### config.mk
export PLATFORM = asap7
export DESIGN_NAME = sc_jugctrl
export DESIGN_NICKNAME = d
export VERILOG_FILES = /design/src/rtl/sc_jug_pkg.sv /design/src/rtl/sc_sync2.sv /design/src/rtl/sc_jugctrl.sv
export SDC_FILE = /design/constraint.sdc
export NUM_CORES = 1
export LEC_CHECK = 0
export ABC_AREA = 0
export BUFFER_PORTS_ARGS = -buffer_cell BUFx4_ASAP7_75t_R
export CAP_MARGIN = 20
export CORE_AREA = 1 1 5.1 5.3
export CORNER = BC
export DETAILED_ROUTE_END_ITERATION = 10
export DIE_AREA = 0 0 6.1 6.3
export GPL_TIMING_DRIVEN = 0
export REMOVE_ABC_BUFFERS = 1
export SLEW_MARGIN = 20
export SYNTH_ARGS = -nofsm -noshare
export SYNTH_HDL_FRONTEND = slang
export SYNTH_SLANG_ARGS = --single-unit
### constraint.sdc
# times in ps, capacitances in fF
create_clock -name SC_JUGCTRL_CLOCK_50 -period 155 [get_ports SC_JUGCTRL_CLOCK_50]
set_input_delay 15.5 -clock SC_JUGCTRL_CLOCK_50 [delete_from_list [all_inputs] [get_ports SC_JUGCTRL_CLOCK_50]]
set_output_delay 15.5 -clock SC_JUGCTRL_CLOCK_50 [all_outputs]
set_load 5 [all_outputs]
### src/rtl/sc_jug_pkg.sv
// sc_jug_pkg: shift codes shared with the player register and jug controller FSM states
package sc_jug_pkg;
  localparam logic [1:0] SHIFT_NONE  = 2'b00;
  localparam logic [1:0] SHIFT_LEFT  = 2'b01;
  localparam logic [1:0] SHIFT_RIGHT = 2'b10;
  typedef enum logic [1:0] {
    ST_IDLE = 2'b00,
    ST_FIRE = 2'b01,
    ST_HOLD = 2'b10
  } jug_state_t;
endpackage

### src/rtl/sc_sync2.sv
// sc_sync2: two-flop synchronizer with configurable reset value
module sc_sync2 #(
  parameter logic RST_VAL = 1'b1
) (
  input  logic clk,
  input  logic rst,
  input  logic d,
  output logic q
);
  logic meta;
  always_ff @(posedge clk or posedge rst)
    if (rst) begin
      meta <= RST_VAL;
      q    <= RST_VAL;
    end else begin
      meta <= d;
      q    <= meta;
    end
endmodule

### src/rtl/sc_jugctrl.sv
// sc_jugctrl: one shift command per button press; auto-repeat when SC_JUGCTRL_AUTOREPEAT_EN is defined
module sc_jugctrl
  import sc_jug_pkg::*;
#(
  parameter int unsigned REPEAT_DELAY  = 25000000,
  parameter int unsigned REPEAT_PERIOD = 5000000,
  parameter int unsigned CNT_WIDTH     = 25
) (
  input  logic       SC_JUGCTRL_CLOCK_50,
  input  logic       SC_JUGCTRL_RESET_InHigh,
  input  logic       SC_JUGCTRL_left_InLow,
  input  logic       SC_JUGCTRL_right_InLow,
  output logic [1:0] SC_JUGCTRL_shiftselection_OutBUS,
  output logic       SC_JUGCTRL_holding_Out
);
  logic left_s, right_s, leave, rep;
  logic [1:0] dir, dir_q, dir_d;
  jug_state_t state_q, state_d;
  sc_sync2 #(.RST_VAL(1'b1)) u_sync_left (
    .clk(SC_JUGCTRL_CLOCK_50),
    .rst(SC_JUGCTRL_RESET_InHigh),
    .d(SC_JUGCTRL_left_InLow),
    .q(left_s)
  );
  sc_sync2 #(.RST_VAL(1'b1)) u_sync_right (
    .clk(SC_JUGCTRL_CLOCK_50),
    .rst(SC_JUGCTRL_RESET_InHigh),
    .d(SC_JUGCTRL_right_InLow),
    .q(right_s)
  );
  assign dir = (!left_s && right_s) ? SHIFT_LEFT : (left_s && !right_s) ? SHIFT_RIGHT : SHIFT_NONE;
  assign leave = state_q == ST_HOLD && dir != dir_q;
`ifdef SC_JUGCTRL_AUTOREPEAT_EN
  localparam logic [CNT_WIDTH-1:0] DLY_LAST = CNT_WIDTH'(REPEAT_DELAY - 1);
  localparam logic [CNT_WIDTH-1:0] PER_LAST = CNT_WIDTH'(REPEAT_PERIOD - 1);
  logic [CNT_WIDTH-1:0] cnt_q, cnt_d;
  logic first_q, first_d;
  assign rep = state_q == ST_HOLD && !leave && cnt_q == (first_q ? DLY_LAST : PER_LAST);
  assign cnt_d = state_q == ST_HOLD ? cnt_q + CNT_WIDTH'(1) : '0;
  assign first_d = leave ? 1'b1 : rep ? 1'b0 : first_q;
  always_ff @(posedge SC_JUGCTRL_CLOCK_50 or posedge SC_JUGCTRL_RESET_InHigh)
    if (SC_JUGCTRL_RESET_InHigh) begin
      cnt_q   <= '0;
      first_q <= 1'b1;
    end else begin
      cnt_q   <= cnt_d;
      first_q <= first_d;
    end
`else
  logic unused_cfg;
  assign rep = 1'b0;
  assign unused_cfg = ^{REPEAT_DELAY, REPEAT_PERIOD, CNT_WIDTH};
`endif
  always_comb begin
    state_d = state_q == ST_IDLE ? (dir != SHIFT_NONE ? ST_FIRE : ST_IDLE) :
              state_q == ST_FIRE ? ST_HOLD :
              leave ? ST_IDLE : rep ? ST_FIRE : ST_HOLD;
    dir_d = (state_q == ST_IDLE && dir != SHIFT_NONE) ? dir : dir_q;
  end
  always_ff @(posedge SC_JUGCTRL_CLOCK_50 or posedge SC_JUGCTRL_RESET_InHigh)
    if (SC_JUGCTRL_RESET_InHigh) begin
      state_q <= ST_IDLE;
      dir_q   <= SHIFT_NONE;
    end else begin
      state_q <= state_d;
      dir_q   <= dir_d;
    end
  assign SC_JUGCTRL_shiftselection_OutBUS = state_q == ST_FIRE ? dir_q : SHIFT_NONE;
  assign SC_JUGCTRL_holding_Out = state_q == ST_HOLD;
endmodule

==> flow_metrics.env, run 1 <==
export IMPL_outcome="complete, no violations"
export IMPL_cts_buffers=3
export IMPL_path_delay_family="flip-flops"
export IMPL_start_util=0.3200
export IMPL_max_stage_delay_ps=48
export IMPL_cp_required_ps=140
export IMPL_gr_total_overflow=0
export IMPL_slowest_stage="DFFASRHQNx1"
export IMPL_fin_total_pwr_mw=0.2883
export IMPL_arrival_ps=132
export IMPL_vdd_drop_max_uv=7592
export IMPL_worstSkewPairLatency_ps=27
export IMPL_clk_pin_slew_ps=10
export IMPL_port_buffer_count=6
export IMPL_min_path_type="in -> async"
export IMPL_cts_repair_resized=0
export IMPL_most_common_layout_cells="DFFASRHQNx1 (8), TIEHIx1 (8), INVx1 (6), BUFx4 (6), BUFx2 (5)"
export IMPL_worstSetupPathType="reg -> out"
export IMPL_rsz0062_at_grt="no"
export IMPL_die_h_um=6.300
export IMPL_grt_pass1_wl_um=115
export IMPL_ys_types=14
export IMPL_layout_drive_gt1_share=0.3774
export IMPL_fin_worst_skew_ps=1.137
export IMPL_rr_worst_depth=4
export IMPL_reg2reg_from="u_sync_left.q"
export IMPL_area_growth_pct=42.77
export IMPL_cp_num_cells=3
export IMPL_routed_wl_um=68
export IMPL_first_iter_violations=4
export IMPL_setup_violations=0
export IMPL_grt_usage=0.02450
export IMPL_crit_path_start_kind="register"
export IMPL_crit_chain="INVx1 > AND3x1 > BUFx4"
export IMPL_viasPerCell=3.964
export IMPL_startpoint="state_q[0]"
export IMPL_dpl_hpwl_um=55.80
export IMPL_crit_end="SC_JUGCTRL_shiftselection_OutBUS[0]"
export IMPL_cts_tree="built"
export IMPL_cts_max_path_buffers=2
export IMPL_worst_pin_slew_ps=54.40
export IMPL_drtAntennaViolNets=0
export IMPL_final_area_um2=7.494
export IMPL_fmax_mhz=6792
export IMPL_nNetsFinal=59
export IMPL_grt_pass1_vias=308
export IMPL_post_route_period_util=0.9498
export IMPL_ys_ff_latch=8
export IMPL_place_congestion=0.4579
export IMPL_finalSetupTns_ps=0
export IMPL_dr_pass1_iters=2
export IMPL_syn_inst=34
export IMPL_cp_end_kind="output port"
export IMPL_n_antenna_cell=0
export IMPL_yosys_warnings=1
export IMPL_htreeDepth=1
export IMPL_yosysSeqAreaShare=0.5778
export IMPL_cts_root_buf="BUFx2"
export IMPL_io_pins=7
export IMPL_drc_errors=0
export IMPL_power_density_mw_per_mm2=38470
export IMPL_worstPathMaxFanout=3
export IMPL_wl_per_cell_um=0.8193
export IMPL_p_leak_nw=3.270
export IMPL_syn_area_per_cell_um2=0.1544
export IMPL_dpl_instance_area_um2=7.042
export IMPL_whs_ps=4.066
export IMPL_grt_max_degree=9
export IMPL_critical_path_buf_inv_count=2
export IMPL_core_area_um2=16.40
export IMPL_r2r_end="state_q[1]"
export IMPL_rows=15
export IMPL_slew_headroom=0.8300
export IMPL_final_hold_viol_count=0
export IMPL_utilization=0.4569
export IMPL_vias=329
export IMPL_ff2ff_setup_slack_ps=13
export IMPL_syn_area_um2=5.249
export IMPL_finalCriticalPeriod_ps=147.2
export IMPL_final_max_slew_viol_count=0
export IMPL_fp_dieW_um=6.100
export IMPL_maxCapViolCount=0
export IMPL_cts_sinks=8
export IMPL_dieArea_um2=38.43
Yosys cell counts:
cell / number / area [um^2]
OR4x1: 2 / 0.2041
INVx2: 1 / 0.05832
NAND2x1: 2 / 0.1750
OAI21x1: 2 / 0.2333
INVx1: 6 / 0.2624
OA211x2: 1 / 0.1166
OA21x2: 1 / 0.1021
AND2x2: 3 / 0.2624
AO21x1: 2 / 0.1750
TIEHIx1: 1 / 0.04374
DFFASRHQNx1: 8 / 3.033
AND3x1: 2 / 0.1750
XOR2x2: 2 / 0.3208
NOR2x1: 1 / 0.08748
area by class of cell:
| class | instances | area, um^2 |
|---|---|---|
| clock buffers | 3 | 0.2187 |
| fillers | 98 | 8.908 |
| inverters | 7 | 0.3208 |
| multi-input cells | 18 | 1.852 |
| flip-flops and latches | 8 | 3.033 |
| well taps | 30 | 0.8748 |
| tie cells | 8 | 0.3499 |
| repair buffers | 9 | 0.8456 |
metrics by stage:
stage               cells  worst slack (ps)
finish                 83             7.774
global route           83             3.118
CTS                    82             2.908
detailed placement     77             13.44
global placement       77             13.52
floorplan              41             18.11
how the worst min path moves through the flow:
stage / end / from / slack [ps] / cells after the start
finish: state_q[0] / SC_JUGCTRL_RESET_InHigh / 4 / 2
global route: u_sync_left.meta / SC_JUGCTRL_left_InLow / 3 / 2
CTS: u_sync_left.meta / SC_JUGCTRL_left_InLow / 4 / 2
detailed placement: u_sync_left.meta / SC_JUGCTRL_left_InLow / 22 / 1
global placement: u_sync_right.meta / SC_JUGCTRL_right_InLow / 22 / 1
floorplan: u_sync_left.meta / SC_JUGCTRL_left_InLow / 6 / 0
flip-flops by register name, indices dropped and copies added (netlist names):
signal             flops
u_sync_left.q          1
u_sync_left.meta       1
u_sync_right.q         1
dir_q                  2
state_q                2
u_sync_right.meta      1
timing repair:
| action | in CTS | in global routing |
|---|---|---|
| setup buffers | 0 | 1 |
| setup endpoints to repair | 0 | 1 |
| hold endpoints to repair | 2 | 0 |
| hold buffers | 2 | 0 |
where the power goes:
group | switching [mW] | internal [mW] | leakage [nW]
clock network | 0.0238 | 0.0258 | 0.130
logic | 0.0604 | 0.0644 | 2.19
registers | 0.0211 | 0.0928 | 0.949
cells by family (layout without fill, tap and decap cells):
family,after synthesis,count (layout),share of synthesized area
compound gates,6,6,0.1194
flops,8,8,0.5778
xor+xnor,2,2,0.06111
other cells,1,8,0.008333
buf+inv,7,19,0.06111
simple gates,10,10,0.1722
worst register-to-register path: stages, from the launching register on:
cell	delay, ps
DFFASRHQNx1	54
INVx1	12
OR4x1	25
OA211x2	28
OAI21x1	10
metal layers:
metal	wire length (um)	track usage	vias up
M1	-	-	137
M2	25	0.04683	175
M3	32	0.04068	13
M4	8	0.01606	4
M5	1	0.01959	0
M6	0	0	0
M7	0	0	-
Note: power is estimated with default switching activity, not from simulation.
==> run 2, diff against run 1 <==
==> constraint.sdc (replaced) <==
# times in ps, capacitances in fF
create_clock -name SC_JUGCTRL_CLOCK_50 -period 180 [get_ports SC_JUGCTRL_CLOCK_50]
set_input_delay 18 -clock SC_JUGCTRL_CLOCK_50 [delete_from_list [all_inputs] [get_ports SC_JUGCTRL_CLOCK_50]]
set_output_delay 18 -clock SC_JUGCTRL_CLOCK_50 [all_outputs]
set_load 5 [all_outputs]
==> run 2 against run 1 <==
Power down 16%. Combinational power is 20% lower. Hold slack improved by 2.5 ps. Clock skew did not move. Cell count down 1.2%. Highest routed layer unchanged. Critical endpoint unchanged. Largest power group is now registers. Largest cell class unchanged.
==> flow_metrics.env, run 2 (same netlist as run 1, synthesis figures left out) <==
export IMPL_outcome="complete, no violations"
export IMPL_die_h_um=6.300
export IMPL_vias=322
export IMPL_htreeDepth=1
export IMPL_final_hold_viol_count=0
export IMPL_cts_sinks=8
export IMPL_switchingPower_mw=0.08927
export IMPL_p_leak_nw=3.204
export IMPL_drtAntennaViolNets=0
export IMPL_grt_max_degree=9
export IMPL_fp_dieW_um=6.100
export IMPL_power_density_mw_per_mm2=32750
export IMPL_crit_path_start_kind="register"
export IMPL_maxCapViolCount=0
export IMPL_gr_total_overflow=0
export IMPL_layout_setup_ws_ps=25.58
export IMPL_routed_wl_um=66
export IMPL_most_common_layout_cells="DFFASRHQNx1 (8), TIEHIx1 (8), INVx1 (6), BUFx4 (6), BUFx2 (5)"
export IMPL_io_pins=7
export IMPL_drc_errors=0
export IMPL_setup_violations=0
export IMPL_wl_per_cell_um=0.8049
export IMPL_worstSetupPathType="reg -> out"
export IMPL_pwr_share_seq=0.413
export IMPL_dpl_hpwl_um=55.80
export IMPL_finalCriticalPeriod_ps=154.4
export IMPL_cts_buffers=3
export IMPL_first_iter_violations=22
export IMPL_p_clk_frac=0.176
export IMPL_worstPathMaxFanout=5
export IMPL_layout_drive_gt1_share=0.3654
export IMPL_place_congestion=0.4579
export IMPL_utilization=0.4516
export IMPL_top_regs="dir_q x2, state_q x2"
export IMPL_power_frac_comb=0.410
export IMPL_n_antenna_cell=0
export IMPL_slowest_stage="DFFASRHQNx1"
export IMPL_fin_total_pwr_mw=0.2425
export IMPL_fmax_mhz=6476
export IMPL_max_stage_delay_ps=54
export IMPL_fin_worst_skew_ps=1.137
export IMPL_grt_pass1_wl_um=115
export IMPL_start_util=0.3200
export IMPL_finalSetupTns_ps=0
export IMPL_critical_path_buf_inv_count=2
export IMPL_grt_usage=0.02450
export IMPL_dieArea_um2=38.43
export IMPL_viasPerCell=3.927
export IMPL_arrival_ps=136
export IMPL_cts_max_path_buffers=2
export IMPL_grt_pass1_vias=308
export IMPL_dpl_worst_slack_ps=38.44
export IMPL_cp_end_kind="output port"
export IMPL_cp_required_ps=162
export IMPL_crit_chain="INVx1 > AND3x1 > BUFx4"
export IMPL_nNetsFinal=58
export IMPL_post_route_period_util=0.8579
export IMPL_worst_pin_slew_ps=54.40
export IMPL_slew_headroom=0.8300
export IMPL_final_max_slew_viol_count=0
export IMPL_internal_power_mw=0.1533
export IMPL_port_buffer_count=6
export IMPL_area_growth_pct=41.11
export IMPL_netSwitchingFraction=0.3681
export IMPL_dpl_instance_area_um2=7.042
export IMPL_cts_setup_buffers=0
export IMPL_worstSkewPairLatency_ps=27
export IMPL_dr_pass1_iters=2
export IMPL_cts_root_buf="BUFx2"
export IMPL_core_area_um2=16.40
export IMPL_rows=15
export IMPL_cts_tree="built"
export IMPL_path_delay_family="flip-flops"
export IMPL_vdd_drop_max_uv=6502
export IMPL_clk_pin_slew_ps=10
export IMPL_rsz0062_at_grt="no"
export IMPL_final_area_um2=7.407
export IMPL_min_path_type="in -> async"
run 2: cell count changes in the layout (fill, tap and decap cells not counted):
cell,change
BUFx3,-1
run 2: final timing paths:
check                                          startpoint                                   to  slack (ps)  depth (start not counted)
max                                              dir_q[0]  SC_JUGCTRL_shiftselection_OutBUS[0]          26                          3
max in group asynchronous         SC_JUGCTRL_RESET_InHigh                    u_sync_right.meta         145                          2
min reg2reg                              u_sync_left.meta                        u_sync_left.q          32                          1
min                               SC_JUGCTRL_RESET_InHigh                           state_q[0]           7                          2
min in group SC_JUGCTRL_CLOCK_50   SC_JUGCTRL_right_InLow                    u_sync_right.meta           7                          2
max reg2reg                                      dir_q[0]                           state_q[1]          36                          4
run 2: through the flow:
stage,std cells,hold WS (ps)
global placement,77,24.26
CTS,82,6.366
finish,82,6.566
global route,82,5.492
detailed placement,77,24.29
floorplan,41,8.028
run 2: power groups by stage:
stage                     Clock [mW]  Sequential (mW)  Combinational (mW)
after floorplan                    0           0.0999              0.0768
after global placement             0            0.101              0.0988
after detailed placement           0            0.102              0.0992
after CTS                     0.0431            0.100               0.100
after global routing          0.0449            0.102               0.104
final                         0.0428            0.100              0.0995
run 2: what timing repair did:
action                    CTS  global route
resized for setup           0             0
hold endpoints to repair    2             0
hold buffers                2             0
run 2: area by class of cell:
type                       instances  area, um^2
fill                              96       8.996
sequential                         8       3.033
multi-input combinational         18       1.852
tap                               30      0.8748
timing repair buffer               8      0.7582
tie                                8      0.3499
inverter                           7      0.3208
clock buffer                       3      0.2187
run 2: per-layer routing:
| layer | vias to the layer above | GRT usage | routed length (um) |
|---|---|---|---|
| M7 | - | 0 | 0 |
| M6 | 0 | 0 | 0 |
| M5 | 0 | 0.01959 | 1 |
| M4 | 4 | 0.01606 | 8 |
| M3 | 13 | 0.04068 | 30 |
| M2 | 170 | 0.04683 | 25 |
| M1 | 135 | - | - |
run 2: worst reg2reg max path, stage by stage (launching register included):
cell         delay (ps)
DFFASRHQNx1          54
INVx1                13
OR4x1                27
OA211x2              27
OAI21x1              10
==> run 3, diff against run 2 <==
==> constraint.sdc (replaced) <==
# times in ps, capacitances in fF
create_clock -name SC_JUGCTRL_CLOCK_50 -period 190 [get_ports SC_JUGCTRL_CLOCK_50]
set_input_delay 38 -clock SC_JUGCTRL_CLOCK_50 [delete_from_list [all_inputs] [get_ports SC_JUGCTRL_CLOCK_50]]
set_output_delay 38 -clock SC_JUGCTRL_CLOCK_50 [all_outputs]
set_load 5 [all_outputs]
==> run 3 against run 2 <==
Final area fell by 2.0%. Power fell by 5.6%. Combinational power down 6.0%. Non-clock buffer count is 2 lower. Count of clock-buffer cells in the layout is the same. Global-route usage barely moved. Cell count decreased by 2.4%. Die area did not move. Critical endpoint unchanged. Largest cell class unchanged.
==> flow_metrics.env, run 3 (same netlist as run 1, synthesis figures left out) <==
export IMPL_outcome="complete, no violations"
export IMPL_worst_pin_slew_ps=54.40
export IMPL_core_area_um2=16.40
export IMPL_cp_required_ps=152
export IMPL_final_max_slew_viol_count=0
export IMPL_top_regs="dir_q x2, state_q x2"
export IMPL_multi_input_area_um2=1.852
export IMPL_dp_cells=77
export IMPL_worstSetupPathType="reg -> out"
export IMPL_final_area_um2=7.261
export IMPL_die_h_um=6.300
export IMPL_path_delay_family="flip-flops"
export IMPL_clk_pin_slew_ps=10
export IMPL_post_route_period_util=0.9188
export IMPL_cts_setup_buffers=0
export IMPL_power_density_mw_per_mm2=31540
export IMPL_max_stage_delay_ps=54
export IMPL_area_growth_pct=38.33
export IMPL_final_hold_viol_count=0
export IMPL_dpl_hpwl_um=55.80
export IMPL_worstSkewPairLatency_ps=27
export IMPL_finalSetupTns_ps=0
export IMPL_crit_path_start_kind="register"
export IMPL_cts_buffers=3
export IMPL_p_leak_nw=3.117
export IMPL_cp_end_kind="output port"
export IMPL_rsz0062_at_grt="no"
export IMPL_rows=15
export IMPL_slowest_stage="DFFASRHQNx1"
export IMPL_cts_repair_resized=0
export IMPL_fin_total_pwr_mw=0.2290
export IMPL_dr_pass1_iters=2
export IMPL_cts_hold_buf=0
export IMPL_fp_dieW_um=6.100
export IMPL_grt_pass1_vias=304
export IMPL_final_seq_area_um2=3.033
export IMPL_layout_setup_ws_ps=15.43
export IMPL_setup_violations=0
export IMPL_grt_usage=0.02412
export IMPL_nNetsFinal=56
export IMPL_vdd_drop_max_uv=6389
export IMPL_gr_total_overflow=0
export IMPL_dieArea_um2=38.43
export IMPL_grt_pass1_wl_um=112
export IMPL_dpl_instance_area_um2=7.042
export IMPL_most_common_layout_cells="DFFASRHQNx1 (8), TIEHIx1 (8), INVx1 (6), BUFx4 (6)"
export IMPL_viasPerCell=4.000
export IMPL_fin_worst_skew_ps=1.135
export IMPL_cts_tree="built"
export IMPL_crit_chain="INVx1 > AND3x1 > BUFx4"
export IMPL_critical_path_buf_inv_count=2
export IMPL_htreeDepth=1
export IMPL_drtAntennaViolNets=0
export IMPL_arrival_ps=137
export IMPL_cts_max_path_buffers=2
export IMPL_place_congestion=0.4579
export IMPL_io_pins=7
export IMPL_wl_per_cell_um=0.8000
export IMPL_cts_sinks=8
export IMPL_dpl_worst_slack_ps=45.51
export IMPL_cts_root_buf="BUFx2"
export IMPL_grt_max_degree=9
export IMPL_min_path_type="in -> reg"
export IMPL_finalCriticalPeriod_ps=174.6
export IMPL_start_util=0.3200
export IMPL_first_iter_violations=18
export IMPL_drc_errors=0
export IMPL_maxCapViolCount=0
export IMPL_nFillCells=98
export IMPL_slew_headroom=0.8300
export IMPL_routed_wl_um=64
export IMPL_n_antenna_cell=0
export IMPL_port_buffer_count=6
export IMPL_fmax_mhz=5728
export IMPL_vias=320
export IMPL_layout_drive_gt1_share=0.3400
export IMPL_stdcell_count=80
export IMPL_worstPathMaxFanout=5
## run 3: final cells by class
cell class | count | share of cell area
multi-input cells | 18 | 0.2550
repair buffers | 6 | 0.08434
tie cells | 8 | 0.04819
well taps | 30 | 0.1205
inverters | 7 | 0.04418
clock buffers | 3 | 0.03012
flip-flops and latches | 8 | 0.4177
## run 3: where the power goes
| part | leakage, nW | switching (mW) | total [mW] | internal, mW |
|---|---|---|---|---|
| sequential | 0.949 | 0.0193 | 0.0950 | 0.0757 |
| combinational | 2.04 | 0.0457 | 0.0935 | 0.0478 |
| clock | 0.130 | 0.0195 | 0.0405 | 0.0211 |
| total | 3.12 | 0.0845 | 0.229 | 0.145 |
## run 3: per-layer routing
layer,share of wire,vias up,global-route usage,wire length [um]
M6,0,0,0,0
M5,0.016,0,0.01959,1
M4,0.14,4,0.01720,9
M7,0,-,0,0
M1,-,131,-,-
M3,0.47,15,0.03906,30
M2,0.36,170,0.04579,23
## run 3: metrics by stage
step	hold slack, ps	util
after global placement	31.20	0.4293
after CTS	14.71	0.4427
after global routing	13.42	0.4427
after floorplan	28.03	-
after detailed placement	31.52	0.4293
final	14.96	0.4427
## run 3: path summary, 6_finish.rpt
| check | to | start | depth (start not counted) | slack (ps) |
|---|---|---|---|---|
| max | SC_JUGCTRL_shiftselection_OutBUS[0] | dir_q[0] | 3 | 15 |
| min | u_sync_left.meta | SC_JUGCTRL_left_InLow | 1 | 15 |
| max reg2reg | state_q[1] | dir_q[0] | 4 | 45 |
| min reg2reg | u_sync_left.q | u_sync_left.meta | 1 | 32 |
| max in group asynchronous | u_sync_right.meta | SC_JUGCTRL_RESET_InHigh | 2 | 135 |
| min in group asynchronous | state_q[0] | SC_JUGCTRL_RESET_InHigh | 2 | 27 |
